===== config.mk =====
export PLATFORM = asap7
export DESIGN_NAME = pipe_stage_skid
export DESIGN_NICKNAME = d
export VERILOG_FILES = /design/src/rtl/pipe_stage_skid.sv
export SDC_FILE = /design/constraint.sdc
export NUM_CORES = 1
export LEC_CHECK = 0
export BUFFER_PORTS_ARGS = -buffer_cell BUFx4_ASAP7_75t_R
export CAP_MARGIN = 20
export CORE_MARGIN = 2.5
export CORE_UTILIZATION = 45
export CORNER = TC
export CTS_CLUSTER_SIZE = 14
export DETAILED_ROUTE_END_ITERATION = 6
export GPL_ROUTABILITY_DRIVEN = 0
export GPL_TIMING_DRIVEN = 1
export PLACE_DENSITY = 0.69
export SETUP_SLACK_MARGIN = 15.0
export SYNTH_ARGS = -nofsm -noshare
export SYNTH_HDL_FRONTEND = slang
export SYNTH_SLANG_ARGS = --single-unit

===== constraint.sdc =====
# times in ps, capacitances in fF
create_clock -name clk -period 1030 [get_ports clk]
set_input_delay 51.5 -clock clk [delete_from_list [all_inputs] [get_ports clk]]
set_output_delay 51.5 -clock clk [all_outputs]
set_load 0.5 [all_outputs]

===== src/rtl/pipe_stage_skid.sv =====
// Pipeline stage register with a 2-entry skid buffer and registered in_ready.
// Optional occupancy statistics are enabled with the PIPE_STAGE_STATS_EN macro.
module pipe_stage_skid #(
    parameter int unsigned      WIDTH  = 96,
    parameter logic [WIDTH-1:0] BUBBLE = '0
) (
    input  logic             clk,
    input  logic             reset,
    input  logic             flush_i,
    input  logic             in_valid_i,
    output logic             in_ready_o,
    input  logic [WIDTH-1:0] in_data_i,
    output logic             out_valid_o,
    input  logic             out_ready_i,
    output logic [WIDTH-1:0] out_data_o,
    output logic [1:0]       occupancy_o,
    output logic [31:0]      stall_cnt_o,
    output logic [15:0]      flush_cnt_o
);

    typedef enum logic [1:0] {
        StEmpty = 2'd0,
        StOne   = 2'd1,
        StTwo   = 2'd2
    } state_e;

    state_e             state_q, state_d;
    logic [WIDTH-1:0]   main_q, main_d;
    logic [WIDTH-1:0]   skid_q, skid_d;
    logic               in_ready_q, in_ready_d;
    logic               out_valid_q, out_valid_d;
    logic [1:0]         occupancy_q, occupancy_d;
    logic               accept;
    logic               take;

    assign accept = in_valid_i & in_ready_q;
    assign take   = out_valid_q & out_ready_i;

    always_comb begin
        state_d = state_q;
        main_d  = main_q;
        skid_d  = skid_q;
        if (flush_i) begin
            // Any payload accepted this cycle is dropped along with the held entries.
            state_d = StEmpty;
            main_d  = BUBBLE;
            skid_d  = BUBBLE;
        end else begin
            unique case (state_q)
                StEmpty: begin
                    if (accept) begin
                        state_d = StOne;
                        main_d  = in_data_i;
                    end
                end
                StOne: begin
                    if (accept && take) begin
                        main_d = in_data_i;
                    end else if (accept) begin
                        state_d = StTwo;
                        skid_d  = in_data_i;
                    end else if (take) begin
                        state_d = StEmpty;
                        main_d  = BUBBLE;
                    end
                end
                StTwo: begin
                    if (take) begin
                        state_d = StOne;
                        main_d  = skid_q;
                        skid_d  = BUBBLE;
                    end
                end
                default: begin
                    state_d = StEmpty;
                    main_d  = BUBBLE;
                    skid_d  = BUBBLE;
                end
            endcase
        end
    end

    // Handshake and status outputs come straight from flops, derived from the next state.
    always_comb begin
        in_ready_d  = (state_d != StTwo);
        out_valid_d = (state_d != StEmpty);
        unique case (state_d)
            StOne:   occupancy_d = 2'd1;
            StTwo:   occupancy_d = 2'd2;
            default: occupancy_d = 2'd0;
        endcase
    end

    always_ff @(posedge clk or posedge reset) begin
        if (reset) begin
            state_q     <= StEmpty;
            main_q      <= BUBBLE;
            skid_q      <= BUBBLE;
            in_ready_q  <= 1'b1;
            out_valid_q <= 1'b0;
            occupancy_q <= 2'd0;
        end else begin
            state_q     <= state_d;
            main_q      <= main_d;
            skid_q      <= skid_d;
            in_ready_q  <= in_ready_d;
            out_valid_q <= out_valid_d;
            occupancy_q <= occupancy_d;
        end
    end

    assign in_ready_o  = in_ready_q;
    assign out_valid_o = out_valid_q;
    assign out_data_o  = main_q;
    assign occupancy_o = occupancy_q;

`ifdef PIPE_STAGE_STATS_EN
    logic [31:0] stall_cnt_q, stall_cnt_d;
    logic [15:0] flush_cnt_q, flush_cnt_d;

    always_comb begin
        stall_cnt_d = stall_cnt_q;
        flush_cnt_d = flush_cnt_q;
        if (out_valid_q && !out_ready_i && (stall_cnt_q != 32'hFFFF_FFFF)) begin
            stall_cnt_d = stall_cnt_q + 32'd1;
        end
        if (flush_i && (flush_cnt_q != 16'hFFFF)) begin
            flush_cnt_d = flush_cnt_q + 16'd1;
        end
    end

    always_ff @(posedge clk or posedge reset) begin
        if (reset) begin
            stall_cnt_q <= 32'd0;
            flush_cnt_q <= 16'd0;
        end else begin
            stall_cnt_q <= stall_cnt_d;
            flush_cnt_q <= flush_cnt_d;
        end
    end

    assign stall_cnt_o = stall_cnt_q;
    assign flush_cnt_o = flush_cnt_q;
`else
    assign stall_cnt_o = 32'd0;
    assign flush_cnt_o = 16'd0;
`endif

    a_bubble_when_empty: assert property (
        @(posedge clk) disable iff (reset) !out_valid_q |-> (main_q == BUBBLE)
    );
    a_ready_only_when_not_full: assert property (
        @(posedge clk) disable iff (reset) in_ready_q == (state_q != StTwo)
    );
    a_valid_matches_state: assert property (
        @(posedge clk) disable iff (reset) out_valid_q == (state_q != StEmpty)
    );

endmodule


==> key figures, run 1 <==
Detailed routing
  – Vias: roughly 12,000
  – Wl on M2: 1410 um
  – DRC viols: 0
  – WL final: 4180 um
  – Routed Antenna Nets: 0
  – WL M4: 612 um
  – Drt pass-1 iters: 4
  – First DRT Iteration DRCs: about 450
  – Detail Route M3 WL: about 1900 um
  – Via density per instance: around 7.6
  – Routed WL per cell: ~2.7 um

Global route
  – Global Route Usage Sum: 0.0901
  – First-pass GRT wire length: 6180 um
  – Largest net degree at the start of global routing: 128
  – Gr ovfl total: 0
  – Vias in the first global route: slightly above 10,000

Setup path
  – CP Launch Type: flop
  – Req. time, crit path: ~1100 ps
  – Worst setup EP type: flop
  – R2r setup slk: between 400 and 500 ps
  – Critical path arrival: about 670 ps
  – Crit path max fanout: ~100
  – Critical path class: flop to flop

Pwr
  – Combinational share of power: 0.313
  – Net Sw Power: roughly 180 uW
  – Int Power: 352 uW
  – PwrDens: about 2900 mW/mm^2
  – Leakage: between 0.1 and 0.15 uW
  – Sw frac: 0.333
  – Clock power share: 0.341
  – VDD IR max: 1040 uV
  – Sequential Power Share: 0.346

Die
  – Die area: around 540 um^2
  – Initial Utilization: 0.457
  – DIE HEIGHT: 23.3 um
  – # IOs: around 250
  – FP Rows: 67
  – DIE WIDTH: approximately 23 um
  – Core ar.: 330 um^2

Place
  – Pre-CTS WS: 479 ps
  – DP Cell Count: approximately 1,500
  – Number of I/O port buffers: 200
  – Post-DP HPWL: 2690 um

Clock network
  – Clock Root Buffer: BUFx4
  – Worst-path clk slew: 19 ps
  – H-tree depth: 4
  – Inserted Clock Buffers: 17
  – Clock Sinks: between 150 and 200
  – CTS Buffer Depth: 2
  – CTS tree: done
  – Post-CTS setup buffer count: 0
  – Clk Latency, worst-skew pair: ~86 ps

Final layout
  – Share of layout cells above drive strength 1: 0.229
  – Fill count: ~1,700
  – P&R area growth vs syn: 21.2%
  – Nets: about 1,500
  – Post-Layout Cell Count: around 1,500
  – Multi-input gate area: roughly 56 um^2
  – Commonest cells after routing, fill and taps aside: 201 x BUFx4, 196 x INVx1, 196 x DFFASRHQNx1, 196 x TIEHIx1, 99 x AO21x1
  – Antenna fix cells: 0
  – Post-layout util: 0.554
  – Commonest non-fill, non-tap cell in the layout: BUFx4
  – Seq. cell area: about 74 um^2

STA
  – Final setup fails: 0
  – Final WS setup: about 430 ps
  – Relative slew slack: 0.202
  – F_max: between 1.5 and 2 GHz
  – Slew Limit Fails: 0
  – Period Utilization, post-route: 0.587
  – Clock skew: 5.38 ps
  – Final hold vios: 0
  – RSZ-0062 raised after global routing: no
  – Setup TNS: 0 ps
  – Final min period: approximately 600 ps
  – Worst slew pin tran: about 260 ps

Yosys
  – Gate Count Post-Synth: 1,053
  – Top FF cell, synth: DFFASRHQNx1
  – Synth cell types: 25
  – Top post-synthesis cells by area: DFFASRHQNx1 49%, AO221x1 9.3%, BUFx2 6.6%, AND4x1 6.5%, AO21x1 5.8%
  – Mapped Avg Cell Area: 0.143 um^2
  – Ys async rst share: 1.00
  – Synth Cell Area: about 150 um^2
  – Sequential area share after synthesis: 0.492
  – Yosys reg bits: about 200
  – Post-synth top area share: 0.492
  – YS warnings: 1
  – Area leader, netlist: DFFASRHQNx1

Run
  – Max-Cap Viols: 0

Status
  – Outcome: finished clean

Worst hold path
  – Type of the worst min-delay path: primary input to flop
## timing repair
action	CTS	global route
hold buffers	0	24
gates resized for setup	0	0
endpoints found under the hold margin	0	38
## synth_stat cells (3+ instances only)
master,number
INVx1,198
DFFASRHQNx1,196
BUFx2,136
AO21x1,100
AND3x1,97
AND4x1,96
AO221x1,96
AO22x1,56
AO22x2,40
BUFx3,14
AND2x2,4
OA211x2,3
## worst max-delay path, stage by stage (launching register included)
cell	delay [ps]
DFFASRHQNx1	59
BUFx6f	58
INVx3	85
OAI22x1	137
BUFx3	87
AO21x1	44
## cell families (layout without fill, tap and decap cells)
group,after synthesis,after routing,synth area share
XOR/XNOR,1,1,0.00106
other,2,244,0.000580
buffers and inverters,352,469,0.134
AO/OA/AOI/OAI,301,301,0.246
flip-flops,196,196,0.492
AND/OR/NAND/NOR,201,201,0.126
## layout make-up
| type | count | share of cell area |
|---|---|---|
| tie | 244 | 0.0584 |
| sequential | 196 | 0.406 |
| clock inverter | 5 | 0.00223 |
| multi-input combinational | 503 | 0.308 |
| tap | 134 | 0.0214 |
| timing repair buffer | 238 | 0.129 |
| inverter | 200 | 0.0484 |
| clock buffer | 26 | 0.0267 |
## worst paths after layout
| check | startpoint | end | depth (start not counted) |
|---|---|---|---|
| worst min register to register | skid_q[68]$_DFFE_PP0P_ | skid_q[68]$_DFFE_PP0P_ | 2 |
| worst max-delay path | state_q[0]$_DFF_PP0_ | skid_q[20]$_DFFE_PP0P_ | 5 |
| worst max register to register | state_q[0]$_DFF_PP0_ | skid_q[20]$_DFFE_PP0P_ | 5 |
| worst min-delay path | in_data_i[68] | skid_q[68]$_DFFE_PP0P_ | 3 |
| max in group asynchronous | reset | in_ready_o$_DFF_PP1_ | 4 |
| min in group asynchronous | reset | out_data_o[67]$_DFFE_PP0P_ | 3 |
## layer usage
layer | track usage | part of all wire
M2 | 0.198 | 0.34
M3 | 0.166 | 0.45
M4 | 0.0429 | 0.15
M5 | 0.0380 | 0.062
M6 | 0 | 0
M7 | 0 | 0
## through the flow
step / cell area, um^2 / total power [uW] / hold slack (ps)
2_1_floorplan: 161 / 302 / 67.0
3_3_place_gp: 176 / 349 / 69.4
3_5_place_dp: 176 / 351 / 69.6
4_1_cts: 181 / 529 / 1.14
5_1_grt: 183 / 547 / 0.0165
6_report: 183 / 528 / 5.73
## registers in the layout, indices dropped and copies added, names as in the netlist
name,flops
in_ready_o,1
occupancy_o,1
out_valid_o,1
state_q,1
out_data_o,96
skid_q,96
## power by group through the flow
stage	Clock, uW	Sequential [uW]	Combinational, uW
detailed placement	0	187	164
CTS	182	183	164
global route	188	184	175
finish	180	183	165
global placement	0	187	163
floorplan	0	187	116
Power figures use the tool's default switching activity.
==> inputs of run 2 (changes only) <==
--- a/config.mk
+++ b/config.mk
@@ -5,6 +5,7 @@
 export SDC_FILE = /design/constraint.sdc
 export NUM_CORES = 1
 export LEC_CHECK = 0
+export ABC_AREA = 1
 export BUFFER_PORTS_ARGS = -buffer_cell BUFx4_ASAP7_75t_R
 export CAP_MARGIN = 20
 export CORE_MARGIN = 2.5
@@ -14,7 +15,7 @@
 export DETAILED_ROUTE_END_ITERATION = 6
 export GPL_ROUTABILITY_DRIVEN = 0
 export GPL_TIMING_DRIVEN = 1
-export PLACE_DENSITY = 0.69
+export PLACE_DENSITY = 0.7
 export SETUP_SLACK_MARGIN = 15.0
 export SYNTH_ARGS = -nofsm -noshare
 export SYNTH_HDL_FRONTEND = slang
==> constraint.sdc (replaced) <==
# times in ps, capacitances in fF
create_clock -name clk -period 550 [get_ports clk]
set_input_delay 27.5 -clock clk [delete_from_list [all_inputs] [get_ports clk]]
set_output_delay 27.5 -clock clk [all_outputs]
set_load 0.5 [all_outputs]
==> run 2 against run 1 <==
Against the previous run: the run now ends with slew limit unresolved; via count rose by 25%; non-clock buffer count rose by 124; core utilization rose by 0.17 points; synthesized area rose by 27%; clock skew rose by 0.60 ps; die area rose by 21%; sequential cell count did not move; synthesized cell count rose by 40%; global-route usage barely moved; clock-buffer cell count rose by 1; critical path type unchanged; largest cell class is now multi-input combinational cells; largest power group is now combinational logic.
==> key figures, run 2 <==
Final layout
  – Nets: 2,019 (+35%)
  – Post-route cell area: 231 um^2 (+27%)
  – Antenna fix cells: 0 (unchanged)
  – Commonest cells after routing, fill and taps aside: 201 x BUFx4, 198 x INVx1, 196 x OAI21x1, 196 x DFFASRHQNx1, 196 x TIEHIx1
  – Share of layout cells above drive strength 1: 0.259 (+0.0307)
  – Fill count: 2,168 (+28%)
  – P&R area growth vs syn: 20.9%
  – Post-Layout Cell Count: 2,081 (+35%)
  – Commonest non-fill, non-tap cell in the layout: BUFx4

Yosys
  – Top post-synthesis cells by area: DFFASRHQNx1 39%, OAI21x1 12%, AND3x1 8.8%, NAND3x1 8.1%, BUFx2 6.2%
  – Synth cell types: 20 (-20%)
  – Post-synth top area share: 0.388 (-0.104)
  – Ys async rst share: 1.00 (unchanged)
  – Sequential area share after synthesis: 0.388 (-0.104)
  – Area leader, netlist: DFFASRHQNx1
  – Top FF cell, synth: DFFASRHQNx1
  – YS warnings: 1 (unchanged)
  – Synth Cell Area: 191 um^2 (+27%)
  – Top-count cell post-synth: INVx1
  – Mapped Avg Cell Area: 0.129 um^2 (-9.6%)
  – Yosys reg bits: 196 (unchanged)
  – Gate Count Post-Synth: 1,478 (+40%)
  – Synth cell count leaders: 200 x INVx1, 196 x DFFASRHQNx1, 196 x OAI21x1

Clock network
  – CTS Buffer Depth: 2 (unchanged)
  – H-tree depth: 4 (unchanged)
  – Worst-path clk slew: 18 ps (about the same)
  – Clock Root Buffer: BUFx4
  – Clk Latency, worst-skew pair: 88 ps (+3 ps)
  – CTS tree: done
  – Clock Sinks: 196 (unchanged)
  – Inserted Clock Buffers: 17 (unchanged)

STA
  – Final hold vios: 0 (unchanged)
  – Hold Worst Slack: 4.73 ps (-1.00 ps)
  – RSZ-0062 raised after global routing: no
  – Period Utilization, post-route: 0.812 (+0.225)
  – Relative slew slack: -0.0206 (-0.222)
  – Setup TNS: 0 ps (unchanged)
  – Final setup fails: 0 (unchanged)
  – Worst slew pin tran: 327 ps (+71.1 ps)
  – Slew Limit Fails: 17 (+17)
  – Final min period: 446 ps (-158 ps)
  – F_max: 2.24 GHz (+35%)
  – Clock skew: 5.98 ps (+0.599 ps)

Detailed routing
  – Routed WL per cell: 2.41 um (-11%)
  – WL final: 5010 um (+20%)
  – DRC viols: 0 (unchanged)
  – First DRT Iteration DRCs: 340 (-24%)
  – Via density per instance: 7.10 (-7.1%)
  – Vias: 14,800 (+25%)
  – Drt pass-1 iters: 4 (unchanged)
  – Routed Antenna Nets: 0 (unchanged)

Worst hold path
  – Type of the worst min-delay path: primary input to flop

Global route
  – First-pass GRT wire length: 7630 um (+23%)
  – Global Route Usage Sum: 0.0905 (+0.000395)
  – Vias in the first global route: 13,500 (+31%)
  – Largest net degree at the start of global routing: 106 (-17%)
  – Gr ovfl total: 0 (unchanged)

Pwr
  – Leakage: 0.170 uW (+38%)
  – PwrDens: 4930 mW/mm^2 (+71%)
  – VDD IR max: 2380 uV (+130%)

Die
  – Die area: 656 um^2 (+21%)
  – DIE WIDTH: 25.6 um (+9.9%)
  – # IOs: 249 (unchanged)
  – FP Rows: 75 (+12%)
  – Core ar.: 417 um^2 (+26%)
  – DIE HEIGHT: 25.6 um (+9.9%)
  – Initial Utilization: 0.459 (+0.00233)

Setup path
  – Worst setup EP type: flop
  – CP Launch Type: flop
  – Critical path class: flop to flop
  – Req. time, crit path: 617 ps (-478 ps)
  – Crit path max fanout: 96 (-6.8%)
  – Critical path arrival: 513 ps (-155 ps)

Place
  – Number of I/O port buffers: 200 (unchanged)
  – Post-DP HPWL: 3120 um (+16%)
  – DP Cell Count: 1,906 (+28%)
  – DP Area: 215 um^2 (+22%)

Status
  – Outcome: finished, violations left
  – Failing checks: slew limit

Run
  – Max-Cap Viols: 0 (unchanged)
## run 2: cell families (layout without fill, tap and decap cells)
family	count (synthesis)	in the layout	synth area share
AOI/OAI and AO/OA	393	393	0.225
adders and majority gates	1	1	0.000686
buffers and inverters	387	598	0.120
DFF	196	196	0.388
other	2	244	0.000457
and+or+nand+nor	499	499	0.265
## run 2: path summary, 6_finish.rpt
path | start | to | slack, ps | cells past startpoint
worst max-delay path | state_q[0]$_DFF_PP0_ | skid_q[9]$_DFFE_PP0P_ | 104 | 6
worst max register to register | state_q[0]$_DFF_PP0_ | skid_q[9]$_DFFE_PP0P_ | 104 | 6
worst min-delay path | in_data_i[50] | out_data_o[50]$_DFFE_PP0P_ | 5 | 5
min in group asynchronous | reset | out_data_o[39]$_DFFE_PP0P_ | 13 | 5
max in group asynchronous | reset | skid_q[91]$_DFFE_PP0P_ | 332 | 7
worst min register to register | skid_q[95]$_DFFE_PP0P_ | skid_q[95]$_DFFE_PP0P_ | 66 | 3
## run 2: layout make-up
cell class	instances	area, um^2	share of cell area
repair buffers	362	33.6	0.145
multi-input cells	893	94.0	0.406
tie cells	244	10.7	0.0461
clock inverters	5	0.408	0.00176
well taps	150	4.37	0.0189
flip-flops and latches	196	74.3	0.321
inverters	204	9.07	0.0392
clock buffers	27	5.00	0.0216
## run 2: power breakdown
part	total [uW]	internal, uW	switching [uW]	leakage [uW]
clock	343	188	156	0.00774
combinational	426	171	255	0.132
sequential	372	347	25.2	0.0295
## run 2: metal layers
metal,routed length (um),vias up,share of wire,global-route usage
M7,0,-,0,0
M6,0,0,0,0
M5,222,0,0.044,0.0244
M4,604,170,0.12,0.0331
M3,2390,1007,0.48,0.178
M2,1800,8224,0.36,0.206
M1,-,5376,-,-
## run 2: what timing repair did
| item | in CTS | in global routing |
|---|---|---|
| endpoints found under the hold margin | 194 | 28 |
| setup buffers | 0 | 0 |
| setup endpoints to repair | 0 | 0 |
| hold buffers | 119 | 23 |
| resized for setup | 0 | 0 |
## run 2: metrics by stage
step                power (uW)  worst slack (ps)   util
global route              1180               109  0.555
global placement           786               161  0.517
detailed placement         788               161  0.517
floorplan                  687               149      -
CTS                       1140               159  0.550
finish                    1140               104  0.555
## run 2: worst max-delay path, stage by stage, from the launching register on
cell,delay [ps]
DFFASRHQNx1,90
INVx2,22
BUFx3,55
AOI21x1,29
BUFx6f,60
OAI21x1,31
NAND2x1,22
==> inputs of run 3 (changes only) <==
==> constraint.sdc (replaced) <==
# times in ps, capacitances in fF
create_clock -name clk -period 380 [get_ports clk]
set_input_delay 19 -clock clk [delete_from_list [all_inputs] [get_ports clk]]
set_output_delay 19 -clock clk [all_outputs]
set_load 0.5 [all_outputs]
==> run 3 against run 2 <==
Against the previous run: the run now ends clean; first-iteration DRC count is 1.5% higher; critical path type is now flop to output pin; critical path depth fell by 3; final cell count is 3.2% higher; clock skew about the same; largest power group unchanged; global-route usage up 0.20 points; sequential share of layout area is 0.77 points lower; critical endpoint is now occupancy_o[0]; non-clock buffer count up 67; die area stayed put; via count increased by 2.4%; design area grew 2.5%.
==> key figures, run 3 (synthesis results as in run 2) <==
Final layout
  – Commonest non-fill, non-tap cell in the layout: BUFx4
  – Post-layout util: 0.569 (+0.0136)
  – Post-route cell area: 237 um^2 (+2.5%)
  – Antenna fix cells: 0 (unchanged)
  – P&R area growth vs syn: 23.9%
  – Share of layout cells above drive strength 1: 0.284 (+0.0248)
  – Nets: 2,086 (+3.3%)
  – Commonest cells after routing, fill and taps aside: 202 x BUFx4, 199 x BUFx2, 198 x INVx1

Clock network
  – CTS Buffer Depth: 2 (unchanged)
  – Clock Root Buffer: BUFx4
  – H-tree depth: 4 (unchanged)
  – Worst-path clk slew: 20 ps (+2 ps)
  – Clock Sinks: 196 (unchanged)
  – Inserted Clock Buffers: 17 (unchanged)
  – CTS tree: done
  – Clk Latency, worst-skew pair: 89 ps (about the same)

Pwr
  – Leakage: 0.176 uW (+4.0%)
  – Total Power: 1690 uW (+48%)
  – VDD IR max: 3560 uV (+50%)
  – PwrDens: 7140 mW/mm^2 (+45%)

STA
  – Setup TNS: 0 ps (unchanged)
  – Slew Limit Fails: 0 (-17)
  – Hold Worst Slack: 9.73 ps (+5.00 ps)
  – Final setup fails: 0 (unchanged)
  – Final min period: ~360 ps
  – Worst slew pin tran: 274 ps (-52.1 ps)
  – RSZ-0062 raised after global routing: yes
  – Relative slew slack: 0.142 (+0.163)
  – Clock skew: 5.96 ps (-0.0134 ps)
  – Period Utilization, post-route: 0.939
  – F_max: ~2.8 GHz
  – Final hold vios: 0 (unchanged)

Die
  – DIE HEIGHT: 25.6 um (unchanged)
  – FP Rows: 75 (unchanged)
  – Die area: 656 um^2 (unchanged)
  – DIE WIDTH: 25.6 um (unchanged)
  – Initial Utilization: 0.459 (unchanged)
  – Core ar.: 417 um^2 (unchanged)
  – # IOs: 249 (unchanged)

Setup path
  – Worst path slowest cell: DFFASRHQNx1
  – CP Launch Type: flop
  – Crit-path cells: INVx2 > BUFx4 > BUFx4
  – Req. time, crit path: 361 ps (-256 ps)
  – Crit path max fanout: 49 (-49%)
  – Critical path's largest stage delay: 73 ps (-17 ps)
  – Critical path arrival: 338 ps (-176 ps)
  – Worst path most repeated cell: BUFx4
  – Worst setup EP type: output pin
  – Critical path class: flop to output pin

Worst hold path
  – Type of the worst min-delay path: primary input to flop

Detailed routing
  – First DRT Iteration DRCs: 345 (+1.5%)
  – WL M4: 608 um (+0.66%)
  – WL final: 5070 um (+1.2%)
  – Routed WL per cell: 2.36 um (-1.9%)
  – Wl on M2: 1810 um (+0.61%)
  – Via density per instance: 7.05 (-0.79%)
  – Detail Route M3 WL: 2460 um (+3.0%)
  – DRC viols: 0 (unchanged)
  – Vias: 15,100 (+2.4%)
  – Routed Antenna Nets: 0 (unchanged)
  – Drt pass-1 iters: 6 (+2)

Run
  – Max-Cap Viols: 0 (unchanged)

Global route
  – Global Route Usage Sum: 0.0925 (+0.00196)
  – Vias in the first global route: 14,200 (+4.9%)
  – Gr ovfl total: 0 (unchanged)
  – First-pass GRT wire length: 7860 um (+3.0%)
  – Largest net degree at the start of global routing: 98 (-7.5%)

Status
  – Outcome: finished clean

Place
  – DP Area: 217 um^2 (+0.73%)
  – Number of I/O port buffers: 200 (unchanged)
  – Post-DP HPWL: 3240 um (+3.7%)
run 3: final cells by class:
type	count	area, um^2
fillers	2199	180
repair buffers	429	39.0
tie cells	244	10.7
inverters	204	9.07
clock buffers	28	5.39
multi-input cells	893	94.0
clock inverters	4	0.292
well taps	150	4.37
flip-flops and latches	196	74.3
run 3: timing repair:
action	in CTS	in global routing
hold buffers	198	0
cloned	0	0
setup buffers	0	2
setup endpoints to repair	1	2
gates resized for setup	1	0
endpoints found under the hold margin	256	0
run 3: path summary, 6_finish.rpt:
kind	startpoint	endpoint	slack, ps	depth (start not counted)
worst max-delay path	state_q[0]$_DFF_PP0_	occupancy_o[0]	23	3
worst max register to register	state_q[0]$_DFF_PP0_	out_data_o[13]$_DFFE_PP0P_	38	6
worst min register to register	skid_q[45]$_DFFE_PP0P_	skid_q[45]$_DFFE_PP0P_	66	3
worst min-delay path	in_data_i[15]	out_data_o[15]$_DFFE_PP0P_	10	6
min in group asynchronous	reset	skid_q[27]$_DFFE_PP0P_	10	5
max in group asynchronous	reset	skid_q[52]$_DFFE_PP0P_	242	6
run 3: layer usage:
layer	vias up	share of wire	track usage
M1	5510	-	-
M2	8442	0.36	0.208
M3	1015	0.48	0.184
M4	164	0.12	0.0352
M5	2	0.039	0.0240
M6	0	0	0
M7	-	0	0
run 3: power by group:
group	leakage (uW)	internal, uW	total (uW)	switching, uW
Combinational	0.139	261	635	374
Sequential	0.0295	502	538	36.4
Clock	0.00827	293	519	225
run 3: through the flow:
stage               instances  worst slack, ps
CTS                      2146             16.1
global placement         1916             65.6
floorplan                1720             98.8
finish                   2148             23.3
detailed placement       1916             62.3
global route             2148             12.9
run 3: critical path: cells and delay by family, from the launching register on:
family | cells | cell delay (ps)
DFF | 1 | 73
buffers and inverters | 3 | 136
